[src/rtl/display_sched.sv]
// display_sched: round-robin time-sharing of a 4-digit 7-segment display
// between three requesters, with a guaranteed minimum hold per owner and
// optional leading-zero blanking of the outgoing BCD word.
module display_sched #(
   parameter int unsigned HOLD_CYCLES = 50000000,
   parameter bit          LZB         = 1'b1
) (
   input  logic        clk,
   input  logic        rst,
   input  logic [2:0]  req,
   input  logic [15:0] data0,
   input  logic [15:0] data1,
   input  logic [15:0] data2,
   output logic [2:0]  gnt,
   output logic [15:0] disp_num,
   output logic [3:0]  disp_blank,
   output logic        busy
);

   typedef enum logic [1:0] {
      ST_IDLE = 2'd0,
      ST_HOLD = 2'd1,
      ST_OWN  = 2'd2
   } state_t;

   localparam logic [31:0] HOLD_LOAD = 32'(HOLD_CYCLES - 1);

   state_t      state_q, state_d;
   logic [2:0]  gnt_q, gnt_d;
   logic [1:0]  owner_q, owner_d;
   logic [1:0]  last_q, last_d;
   logic [31:0] cnt_q, cnt_d;
   logic [15:0] num_q, num_d;
   logic [2:0]  pick_idle_s;
   logic [2:0]  pick_own_s;
   logic [3:0]  blank_s;

   // Successor of a requester index in the 0 -> 1 -> 2 -> 0 ring.
   function automatic logic [1:0] rr_next(input logic [1:0] p);
      logic [1:0] n;
      case (p)
         2'd0:    n = 2'd1;
         2'd1:    n = 2'd2;
         default: n = 2'd0;
      endcase
      return n;
   endfunction

   // Round-robin search starting after p; p itself is tried last only when
   // incl_self is set. Returns {found, index}.
   function automatic logic [2:0] pick_rr(input logic [2:0] r, input logic [1:0] p,
                                          input logic incl_self);
      logic [1:0] c1;
      logic [1:0] c2;
      logic [2:0] res;
      c1 = rr_next(p);
      c2 = rr_next(c1);
      if (r[c1]) begin
         res = {1'b1, c1};
      end else if (r[c2]) begin
         res = {1'b1, c2};
      end else if (incl_self && r[p]) begin
         res = {1'b1, p};
      end else begin
         res = 3'b000;
      end
      return res;
   endfunction

   // Data word belonging to a requester index.
   function automatic logic [15:0] sel_data(input logic [1:0] idx, input logic [15:0] d0,
                                            input logic [15:0] d1, input logic [15:0] d2);
      logic [15:0] v;
      case (idx)
         2'd0:    v = d0;
         2'd1:    v = d1;
         default: v = d2;
      endcase
      return v;
   endfunction

   // Next-state logic: arbitration, hold countdown and display word selection.
   always_comb begin
      state_d     = state_q;
      gnt_d       = gnt_q;
      owner_d     = owner_q;
      last_d      = last_q;
      cnt_d       = cnt_q;
      num_d       = num_q;
      pick_idle_s = pick_rr(req, last_q, 1'b1);
      pick_own_s  = pick_rr(req, owner_q, 1'b0);
      case (state_q)
         ST_IDLE: begin
            if (pick_idle_s[2]) begin
               state_d = ST_HOLD;
               gnt_d   = 3'b001 << pick_idle_s[1:0];
               owner_d = pick_idle_s[1:0];
               last_d  = pick_idle_s[1:0];
               cnt_d   = HOLD_LOAD;
               num_d   = sel_data(pick_idle_s[1:0], data0, data1, data2);
            end else begin
               gnt_d = 3'b000;
               num_d = 16'h0000;
            end
         end
         ST_HOLD: begin
            // A released owner keeps the display, frozen on its last word.
            if (req[owner_q]) begin
               num_d = sel_data(owner_q, data0, data1, data2);
            end else begin
               num_d = num_q;
            end
            if (cnt_q == 32'd0) begin
               state_d = ST_OWN;
            end else begin
               cnt_d = cnt_q - 32'd1;
            end
         end
         ST_OWN: begin
            if (pick_own_s[2]) begin
               // Hand over directly to the next requester, no idle gap.
               state_d = ST_HOLD;
               gnt_d   = 3'b001 << pick_own_s[1:0];
               owner_d = pick_own_s[1:0];
               last_d  = pick_own_s[1:0];
               cnt_d   = HOLD_LOAD;
               num_d   = sel_data(pick_own_s[1:0], data0, data1, data2);
            end else if (req[owner_q]) begin
               num_d = sel_data(owner_q, data0, data1, data2);
            end else begin
               state_d = ST_IDLE;
               gnt_d   = 3'b000;
               num_d   = 16'h0000;
               cnt_d   = 32'd0;
            end
         end
         default: begin
            state_d = ST_IDLE;
            gnt_d   = 3'b000;
            num_d   = 16'h0000;
            cnt_d   = 32'd0;
         end
      endcase
   end

   // State and output registers with synchronous reset.
   always_ff @(posedge clk) begin
      if (rst) begin
         state_q <= ST_IDLE;
         gnt_q   <= 3'b000;
         owner_q <= 2'd0;
         last_q  <= 2'd2;
         cnt_q   <= 32'd0;
         num_q   <= 16'h0000;
      end else begin
         state_q <= state_d;
         gnt_q   <= gnt_d;
         owner_q <= owner_d;
         last_q  <= last_d;
         cnt_q   <= cnt_d;
         num_q   <= num_d;
      end
   end

   // Blank mask derived from the registered word so it always matches disp_num.
   always_comb begin
      blank_s = 4'b1111;
      if (state_q == ST_IDLE) begin
         blank_s = 4'b1111;
      end else if (LZB) begin
         blank_s[3] = (num_q[15:12] == 4'h0);
         blank_s[2] = (num_q[15:8]  == 8'h00);
         blank_s[1] = (num_q[15:4]  == 12'h000);
         blank_s[0] = 1'b0;
      end else begin
         blank_s = 4'b0000;
      end
   end

   assign gnt        = gnt_q;
   assign disp_num   = num_q;
   assign disp_blank = blank_s;
   assign busy       = (state_q != ST_IDLE);

endmodule
[config.mk]
export PLATFORM = asap7
export DESIGN_NAME = display_sched
export DESIGN_NICKNAME = d
export VERILOG_FILES = /design/src/rtl/display_sched.sv
export SDC_FILE = /design/constraint.sdc
export NUM_CORES = 1
export LEC_CHECK = 0
export ABC_AREA = 1
export BUFFER_PORTS_ARGS = -buffer_cell BUFx2_ASAP7_75t_R
export CAP_MARGIN = 0
export CORE_MARGIN = 1
export CORE_UTILIZATION = 30
export CORNER = BC
export DETAILED_ROUTE_END_ITERATION = 6
export PLACE_DENSITY_LB_ADDON = 0.25
export SLEW_MARGIN = 0
export SYNTH_ARGS = -nofsm -noshare
export SYNTH_HDL_FRONTEND = slang
export SYNTH_SLANG_ARGS = --single-unit
[constraint.sdc]
# times in ps, capacitances in fF
create_clock -name clk -period 370 [get_ports clk]
set_input_delay 18.5 -clock clk [delete_from_list [all_inputs] [get_ports clk]]
set_output_delay 18.5 -clock clk [all_outputs]
set_load 5 [all_outputs]
==> PnR_summary.wiki, run 1 <==
{| class="wikitable"
! Metric !! Value
|-
| Status || finished, final reports clean
|-
| RSZ-0062 raised after global routing || false
|-
| Number of port buffers || 76
|-
| Number of buffers added by the clock tree synthesis step || 5
|-
| H-tree depth || 2
|-
| Transition time at the pin with the least slew margin || 175 ps
|-
| Number of antenna diodes || 0
|-
| Routed Wire Length || 1600 um
|-
| Post-placement setup slack || 56.9 ps
|-
| Setup Viol. Count Final || 0
|-
| Largest net degree at the start of global routing || 38
|-
| Fraction of the yosys area taken by sequential cells || 0.227
|-
| Later-pin clock latency in the skew report || 48 ps
|-
| Hold Crit Class || in2reg
|-
| CTS Root Buffer Type || BUFx4_ASAP7_75t_R
|-
| Placeable Area || 238 sq um
|-
| Clock group share of total power || 0.093
|-
| CP Data Arrival Time || 358 ps
|-
| Placed cells || 804
|-
| Final estimated routing congestion in global placement || 0.538
|-
| Setup clock skew after layout || 4.49 ps
|-
| Number of warnings issued by yosys || 1
|-
| Static leakage power || 49.4 nW
|-
| Vertical die dimension || 17.5 um
|-
| Most common library cells after synthesis || NAND2x1_ASAP7_75t_R (92), INVx1_ASAP7_75t_R (86), NOR2x1_ASAP7_75t_R (66), AOI21x1_ASAP7_75t_R (62), OAI21x1_ASAP7_75t_R (58)
|-
| Highest fanout seen on the critical path || 16
|-
| Kind of capture point of the worst setup path || flop
|-
| Share of Yosys cell area claimed by the top area cell type || 0.227
|-
| Dominant combinational cell family by area after synthesis || simple AND/OR/NAND/NOR gates
|-
| Finished Layout Cells || 862
|-
| Cell-by-cell trace of the critical path || NOR2x2 > NAND2x1 > AND3x1 > NAND2x1 > INVx2 > NAND2x1 > OAI21x1 > INVx3 > OAI21x1 > BUFx6f > NOR2x1 > NOR2x1
|-
| Proportion of layout cells with a drive suffix above 1 || 0.301
|-
| Post-Syn Instances || 632
|-
| Synthesized area divided by synthesized cell count || 0.114 sq um
|-
| Kind of start point of the critical path || flop
|-
| Mean routed wirelength per cell || 1.85 um
|-
| Remaining routing DRC violations || 0
|-
| Clock tree from TritonCTS || built
|-
| Crit path required time || 409 ps
|-
| 1st-iter DRT viols || 56
|-
| DP Area || 78.9 sq um
|-
| Parity-gate share of the synthesized area counting xor and xnor cells || 0.0312
|-
| Syn Nets || 685
|-
| Die Outline Area || 305 sq um
|-
| Half-perimeter wire length of the detailed placement result || 1160 um
|-
| Final global-route overflow total || 0
|-
| Flop and latch count out of synthesis || 56
|-
| Worst slew slack as a fraction of its limit || 0.453
|-
| # nets final || 800
|-
| Share of flip-flops with an asynchronous set or reset after synthesis || 0
|-
| Via density per instance || 6.35
|-
| Worst setup margin || 51.6 ps
|-
| Via total after detailed routing || 5472
|-
| Fraction of power consumed by sequential logic || 0.282
|-
| Switching portion of total power || 0.488
|-
| Final Power || 1.34 mW
|-
| Synthesis-to-finish area growth || 16.2%
|-
| Maximum frequency from static timing analysis || 3.14 GHz
|-
| Worst path most repeated cell || NAND2x1_ASAP7_75t_R
|-
| Dominant register cell in the synthesized netlist || DFFHQNx1_ASAP7_75t_R
|-
| Post-Route Hold Slack || 2.97 ps
|-
| Cell depth of the worst hold path || 4
|-
| Starting Density || 0.302
|-
| Kind of critical path || reg2reg
|-
| IO Pins || 77
|-
| Area share of and/or/nand/nor cells after synthesis || 0.330
|-
| Final Cycle Share || 0.860
|-
| Count of instances resized after the clock tree is built || 0
|-
| First drt pass iteration count || 4
|-
| Leading cell types by total area after synthesis || DFFHQNx1_ASAP7_75t_R (23%), NAND2x1_ASAP7_75t_R (11%), AOI21x1_ASAP7_75t_R (10%)
|-
| Max stage delay cell, worst path || DFFHQNx1_ASAP7_75t_R
|-
| Post-route standard cell area excluding fillers || 83.5 sq um
|-
| Worst-case clock buffer depth || 2
|-
| Most frequent cell after synthesis || NAND2x1_ASAP7_75t_R
|-
| Worst-case reg-to-reg path depth || 12
|-
| Internal || 687 uW
|-
| Max-cap viol count || 0
|-
| Vias in the first global route || 5194
|-
| Routed Antenna Nets || 0
|-
| Dominant cell type by area after synthesis || DFFHQNx1_ASAP7_75t_R
|-
| Adder and majority cell fraction of the synthesized area || 0
|-
| Core utilization of the finished layout || 0.351
|-
| Count of different cell masters after synthesis || 36
|-
| Number of cell rows || 57
|-
| Net switching power of the design || 655 uW
|-
| Setup TNS after final layout || 0 ps
|-
| Worst IR drop on VDD || 0.00489 V
|-
| Total power density per cell area || 16100 nW/um^2
|-
| Final worst path period need || 318 ps
|-
| Slowest cell delay on critical path || 74 ps
|-
| Wire length of the first global-routing pass || 2530 um
|-
| Number of max-slew violations in the final report || 0
|-
| All-layer global routing usage || 0.0641
|-
| Clk pin slew, worst setup/hold paths || 26 ps
|-
| Netlist Area Pre-Place || 71.9 sq um
|-
| DIE WIDTH || 17.5 um
|-
| Combinational group share of total power || 0.626
|-
| Final hold violation count || 0
|-
| # clock sinks || 56
|-
| Compound-Gate Fraction of Synth Area || 0.312
|}
==> layout make-up <==
class                           count  area, sq um
Clock buffer                        5        0.510
Clock inverter                      3        0.467
Fill cell                        1237          154
Inverter                           94         4.29
Multi-Input combinational cell    454         48.4
Sequential cell                    56         16.3
Tap cell                          114         3.32
Timing Repair Buffer              136         10.2
==> repair_timing <==
| item | in CTS | in global routing |
|---|---|---|
| setup buffers | 0 | 0 |
| hold endpoints to repair | 16 | 0 |
| hold buffers | 50 | 0 |
==> state kept, by name (all words and copies together), names as in the netlist <==
register / flops
state_q: 2
cnt_q: 32
disp_num: 16
owner_q: 2
gnt: 3
last_q: 1
==> cells in the final DEF, fill, tap and decap left out, drive strengths merged <==
master	count
AND2	24
AO22	15
AOI21	62
OA211	2
NOR3	5
AND4	3
NOR2	72
AO21	45
BUF	141
NAND3	11
AOI211	4
XOR2	14
AOI221	1
DFFHQN	56
AOI22	3
AND5	1
OR2	3
INV	96
AO221	1
NAND2	106
CKINVDC	1
AND3	15
OR4	1
OA21	8
OAI21	58
==> worst max-delay path: cells and delay by family (launching register included) <==
family | cells | cell delay (ps)
compound gates | 2 | 39
buf+inv | 3 | 52
flops | 1 | 74
simple gates | 7 | 132
==> logic make-up after synthesis <==
logic type      Yosys count
buf+inv                 122
xor+xnor                 14
flops                    56
simple gates            241
compound gates          199
==> path summary, 6_finish.rpt <==
check | startpoint | end | slack, ps
worst min-delay path | data1[12] | disp_num[12] | 3
worst min register to register | last_q[1] | last_q[1] | 50
worst max-delay path | owner_q[0] | cnt_q[22] | 52
worst max register to register | owner_q[0] | cnt_q[22] | 52
==> power by group through the flow <==
stage,sequential (mW),clock [mW],combinational (mW)
2_1_floorplan,0.371,0,0.722
4_1_cts,0.379,0.128,0.844
5_1_grt,0.383,0.135,0.879
6_report,0.378,0.125,0.839
3_3_place_gp,0.388,0,0.814
3_5_place_dp,0.388,0,0.811
==> routing by layer <==
| layer | up-vias | track usage | routed length (um) |
|---|---|---|---|
| M1 | 2272 | - | - |
| M2 | 2949 | 0.157 | 704 |
| M3 | 210 | 0.127 | 741 |
| M4 | 41 | 0.0151 | 115 |
| M5 | 0 | 0.0125 | 37 |
| M6 | 0 | 0 | 0 |
| M7 | - | 0 | 0 |
Power figures use the tool's default switching activity.
==> run 2: changes to the inputs <==
clock period = 380 ps   (was 370 ps; I/O delays follow)
==> PnR_summary.wiki, run 2 (same netlist as run 1, synthesis figures left out) <==
{| class="wikitable"
! Metric !! Value
|-
| Status || finished, final reports clean
|-
| Post-Route Hold Slack || 3.06 ps
|-
| Kind of start point of the critical path || flop
|-
| Number of port buffers || 76
|-
| Routed Antenna Nets || 0
|-
| Clock tree from TritonCTS || built
|-
| DIE WIDTH || 17.5 um
|-
| Highest fanout seen on the critical path || 16
|-
| Proportion of layout cells with a drive suffix above 1 || 0.300
|-
| Worst slew slack as a fraction of its limit || 0.430
|-
| Max FFs per register || 32
|-
| Setup clock skew after layout || 3.70 ps
|-
| Leading cell types in the layout, fill and taps excluded || BUFx2_ASAP7_75t_R (124), NAND2x1_ASAP7_75t_R (92), INVx1_ASAP7_75t_R (86)
|-
| Crit path required time || 427 ps
|-
| Final worst path period need || 315 ps
|-
| RSZ-0062 raised after global routing || false
|-
| Setup Viol. Count Final || 0
|-
| Final global-route overflow total || 0
|-
| Transition time at the pin with the least slew margin || 182 ps
|-
| Worst-case clock buffer depth || 2
|-
| Count of instances resized after the clock tree is built || 0
|-
| Worst-case reg-to-reg path depth || 11
|-
| H-tree depth || 2
|-
| CTS Hold Buffers Added || 48
|-
| Max stage delay cell, worst path || DFFHQNx1_ASAP7_75t_R
|-
| Final Cycle Share || 0.829
|-
| Mean routed wirelength per cell || 1.86 um
|-
| CP Data Arrival Time || 362 ps
|-
| Number of antenna diodes || 0
|-
| Via total after detailed routing || 5435
|-
| # clock sinks || 56
|-
| Total power density per cell area || 15900 nW/um^2
|-
| CTS Root Buffer Type || BUFx4_ASAP7_75t_R
|-
| Final hold violation count || 0
|-
| Wire length of the first global-routing pass || 2520 um
|-
| Vias in the first global route || 5216
|-
| First drt pass iteration count || 3
|-
| Later-pin clock latency in the skew report || 47 ps
|-
| Final estimated routing congestion in global placement || 0.533
|-
| Slowest cell delay on critical path || 73 ps
|-
| Most common library cell in the layout ignoring fill and taps || BUFx2_ASAP7_75t_R
|-
| Cell-by-cell trace of the critical path || NOR2x2 > NAND2x1 > AND3x1 > NAND2x1 > AND2x2 > NAND3x1 > BUFx3 > AOI21x1 > NOR2x1 > AOI21x1 > BUFx2
|-
| Startpoint of the worst hold path || data1[1]
|-
| Via density per instance || 6.31
|-
| Kind of critical path || reg2reg
|-
| Largest net degree at the start of global routing || 38
|-
| Number of max-slew violations in the final report || 0
|-
| Worst IR drop on VDD || 0.00397 V
|-
| Worst reg2reg endpoint || disp_num[14]
|-
| Maximum frequency from static timing analysis || 3.17 GHz
|-
| Buffer count from post-CTS setup fixing || 0
|-
| Reg2Reg Launch Point || owner_q[0]
|-
| Setup TNS after final layout || 0 ps
|-
| Die Outline Area || 305 sq um
|-
| Setup slack of the most critical reg-to-reg path || 65 ps
|-
| Starting Density || 0.302
|-
| Kind of capture point of the worst setup path || flop
|-
| Max-cap viol count || 0
|-
| Number of cell rows || 57
|-
| Number of buffers added by the clock tree synthesis step || 5
|-
| 1st-iter DRT viols || 46
|-
| Hold Crit Class || in2reg
|-
| Vertical die dimension || 17.5 um
|-
| Largest reg by FF count || cnt_q
|-
| Synthesis-to-finish area growth || 16.1%
|-
| Remaining routing DRC violations || 0
|-
| IO Pins || 77
|-
| Static leakage power || 49.7 nW
|-
| Worst hold endpoint || disp_num[1]
|-
| Half-perimeter wire length of the detailed placement result || 1180 um
|-
| Cell depth of the worst hold path || 4
|-
| All-layer global routing usage || 0.0643
|-
| # nets final || 799
|-
| Final Power || 1.32 mW
|-
| Placeable Area || 238 sq um
|-
| Routed Wire Length || 1600 um
|-
| FILL cells || 1240
|-
| Clk pin slew, worst setup/hold paths || 23 ps
|}
## run 2: cell count changes in the layout (fill, tap and decap cells not counted)
cell                      change
BUFx12_ASAP7_75t_R            +1
BUFx2_ASAP7_75t_R             -2
BUFx3_ASAP7_75t_R             +1
BUFx4f_ASAP7_75t_R            +1
CKINVDCx5p33_ASAP7_75t_R      -1
INVx3_ASAP7_75t_R             -2
INVx6_ASAP7_75t_R             +1
## run 2: per-layer routing
metal | share of wire | GRT usage | vias up | wire length [um]
M1 | - | - | 2270 | -
M2 | 0.45 | 0.158 | 2926 | 716
M3 | 0.46 | 0.124 | 199 | 738
M4 | 0.066 | 0.0143 | 40 | 105
M5 | 0.026 | 0.0156 | 0 | 42
M6 | 0 | 0 | 0 | 0
M7 | 0 | 0 | - | 0
## run 2: per-stage QoR
stage / instances / util / area [sq um] / setup slack [ps]
after floorplan: 632 / - / 71.9 / 129
after global placement: 805 / 0.332 / 79.0 / 67.1
after detailed placement: 805 / 0.332 / 79.0 / 65.1
after CTS: 861 / 0.351 / 83.5 / 63.0
after global routing: 861 / 0.351 / 83.5 / 52.1
final: 861 / 0.351 / 83.5 / 65.0
## run 2: power by group
part / total (mW) / internal [mW] / leakage (nW) / switching (mW)
Sequential: 0.368 / 0.312 / 9.00 / 0.0559
Clock: 0.138 / 0.0587 / 0.794 / 0.0790
Combinational: 0.818 / 0.319 / 39.9 / 0.499
## run 2: how the worst max path moves through the flow
stage               start      endpoint  slack [ps]  depth (start not counted)
4_1_cts        owner_q[0]   disp_num[3]          63                         11
2_1_floorplan    cnt_q[4]     cnt_q[26]         129                         12
5_1_grt        owner_q[0]  disp_num[14]          52                         11
6_report       owner_q[0]  disp_num[14]          65                         11
3_3_place_gp   owner_q[0]     cnt_q[22]          67                         12
3_5_place_dp   owner_q[0]     cnt_q[25]          65                         12
## run 2: final cells by class
type,count,area [sq um],share of cell area
clock inverters,1,0.117,0.00140
repair buffers,135,10.1,0.121
multi-input cells,454,48.4,0.580
inverters,94,4.29,0.0514
flip-flops and latches,56,16.3,0.196
well taps,114,3.32,0.0398
clock buffers,7,0.860,0.0103
## run 2: critical path, delay by kind of cell (launching register included)
kind | cells | cell delay [ps]
flops | 1 | 73
buf+inv | 2 | 44
simple gates | 7 | 177
compound gates | 2 | 18
==> run 3: changes to the inputs <==
clock period = 270 ps   (was 380 ps; I/O delays follow)
==> PnR_summary.wiki, run 3 (same netlist as run 1, synthesis figures left out) <==
{| class="wikitable"
! Metric !! Value
|-
| Number of antenna diodes || 0
|-
| Placeable Area || 238 sq um
|-
| Area of the multi-input gates || 48.5 sq um
|-
| Final estimated routing congestion in global placement || 0.546
|-
| Final global-route overflow total || 0
|-
| Worst-case clock buffer depth || 2
|-
| Proportion of layout cells with a drive suffix above 1 || 0.340
|-
| Fraction of power consumed by sequential logic || 0.255
|-
| Clock group share of total power || 0.114
|-
| Worst path bufs/invs || 4
|-
| Worst slew slack as a fraction of its limit || 0.642
|-
| Number of buffers added by the clock tree synthesis step || 5
|-
| CP Data Arrival Time || 299 ps
|-
| Mean routed wirelength per cell || 1.84 um
|-
| FILL cells || 1221
|-
| Largest delay contributor family on the critical path || buffers and inverters
|-
| Routed Antenna Nets || 0
|-
| Number of port buffers || 76
|-
| First drt pass iteration count || 3
|-
| Switching portion of total power || 0.468
|-
| Crit path required time || 310 ps
|-
| Clk pin slew, worst setup/hold paths || 26 ps
|-
| Internal || 1.05 mW
|-
| Via density per instance || 6.27
|-
| Post-placement setup slack || 10.1 ps
|-
| 1st-iter DRT viols || 68
|-
| Clock tree from TritonCTS || built
|-
| Number of cell rows || 57
|-
| Static leakage power || 53.7 nW
|-
| Starting Density || 0.302
|-
| Final worst path period need || 259 ps
|-
| Highest fanout seen on the critical path || 12
|-
| Kind of start point of the critical path || flop
|-
| Wire length of the first global-routing pass || 2660 um
|-
| Max-cap viol count || 0
|-
| Worst path most repeated cell || AOI21x1_ASAP7_75t_R
|-
| IO Pins || 77
|-
| Worst IR drop on VDD || 0.00637 V
|-
| # nets final || 841
|-
| Number of max-slew violations in the final report || 0
|-
| H-tree depth || 2
|-
| Final hold violation count || 0
|-
| CTS Root Buffer Type || BUFx4_ASAP7_75t_R
|-
| Maximum frequency from static timing analysis || 3.86 GHz
|-
| Kind of capture point of the worst setup path || flop
|-
| Combinational group share of total power || 0.632
|-
| Largest net degree at the start of global routing || 38
|-
| Vertical die dimension || 17.5 um
|-
| Setup TNS after final layout || 0 ps
|-
| Slowest cell delay on critical path || 38 ps
|-
| Largest reg by FF count || cnt_q
|-
| Die Outline Area || 305 sq um
|-
| DIE WIDTH || 17.5 um
|-
| Later-pin clock latency in the skew report || 48 ps
|-
| # clock sinks || 56
|-
| Cell-by-cell trace of the critical path || BUFx3 > INVx3 > AND3x4 > AOI211x1 > AOI21x1 > AND3x1 > NAND2x1 > BUFx4f > OAI21x1 > NOR2x1 > AOI21x1 > BUFx2
|-
| Kind of critical path || reg2reg
|-
| Half-perimeter wire length of the detailed placement result || 1220 um
|-
| Max stage delay cell, worst path || DFFHQNx1_ASAP7_75t_R
|-
| Setup Viol. Count Final || 0
|-
| RSZ-0062 raised after global routing || false
|-
| Setup clock skew after layout || 4.02 ps
|-
| Vias in the first global route || 5456
|-
| Via total after detailed routing || 5663
|-
| Routed Wire Length || 1670 um
|-
| Worst setup margin || 10.6 ps
|-
| Net switching power of the design || 925 uW
|-
| Final Cycle Share || 0.961
|-
| Remaining routing DRC violations || 0
|-
| All-layer global routing usage || 0.0673
|-
| Max FFs per register || 32
|-
| Most common library cell in the layout ignoring fill and taps || BUFx2_ASAP7_75t_R
|-
| Synthesis-to-finish area growth || 22.2%
|-
| Total power density per cell area || 22500 nW/um^2
|-
| Hold Crit Class || in2reg
|-
| Combined flip-flop and latch cell area || 16.3 sq um
|-
| Leading cell types in the layout, fill and taps excluded || BUFx2_ASAP7_75t_R (135), NAND2x1_ASAP7_75t_R (91), INVx1_ASAP7_75t_R (86)
|-
| Transition time at the pin with the least slew margin || 114 ps
|-
| Status || finished, final reports clean
|}
## run 3: metal layers
metal	routed length, um	vias to the layer above	part of all wire	GRT usage
M7	0	-	0	0
M6	0	0	0	0
M5	40	0	0.024	0.0128
M4	118	36	0.071	0.0176
M3	772	228	0.46	0.133
M2	733	3045	0.44	0.163
M1	-	2354	-	-
## run 3: repair_timing
item | in CTS | in global routing
gates resized for setup | 0 | 5
hold buffers | 59 | 0
setup buffers | 0 | 9
setup endpoints to repair | 0 | 14
hold endpoints to repair | 16 | 0
## run 3: worst paths after layout
path / slack (ps) / end / depth (start not counted) / startpoint
setup / recovery: 11 / disp_num[8] / 12 / owner_q[0]
hold / removal: 2 / disp_num[6] / 6 / data1[6]
setup reg to reg: 11 / disp_num[8] / 12 / owner_q[0]
hold reg to reg: 49 / last_q[1] / 1 / last_q[1]
## run 3: layout make-up
type                            count  share of cell area
Clock buffer                        6              0.0108
Clock inverter                      2             0.00515
Inverter                           94              0.0488
Multi-Input combinational cell    454               0.552
Sequential cell                    56               0.186
Tap cell                          114              0.0378
Timing Repair Buffer              177               0.159
## run 3: through the flow
step	area [sq um]	cells	util	hold WS [ps]	total power, mW
CTS	86.9	894	0.365	0.0396	1.97
global placement	81.2	827	0.341	28.2	1.70
floorplan	71.9	632	-	13.7	1.50
finish	87.8	903	0.370	2.12	1.98
global route	87.8	903	0.370	0.816	2.06
detailed placement	81.2	827	0.341	27.6	1.70
## run 3: power groups by stage
stage                     clock (mW)  sequential (mW)  combinational [mW]
after floorplan                    0            0.509               0.989
after global placement             0            0.518                1.18
after detailed placement           0            0.518                1.18
after CTS                      0.231            0.505                1.23
after global routing           0.238            0.510                1.31
final                          0.224            0.504                1.25
## run 3: tightest hold or removal path: cells and delay by family
kind	cells	cell delay [ps]
AO/OA/AOI/OAI	2	13
AND/OR/NAND/NOR	1	7
buffers and inverters	3	30
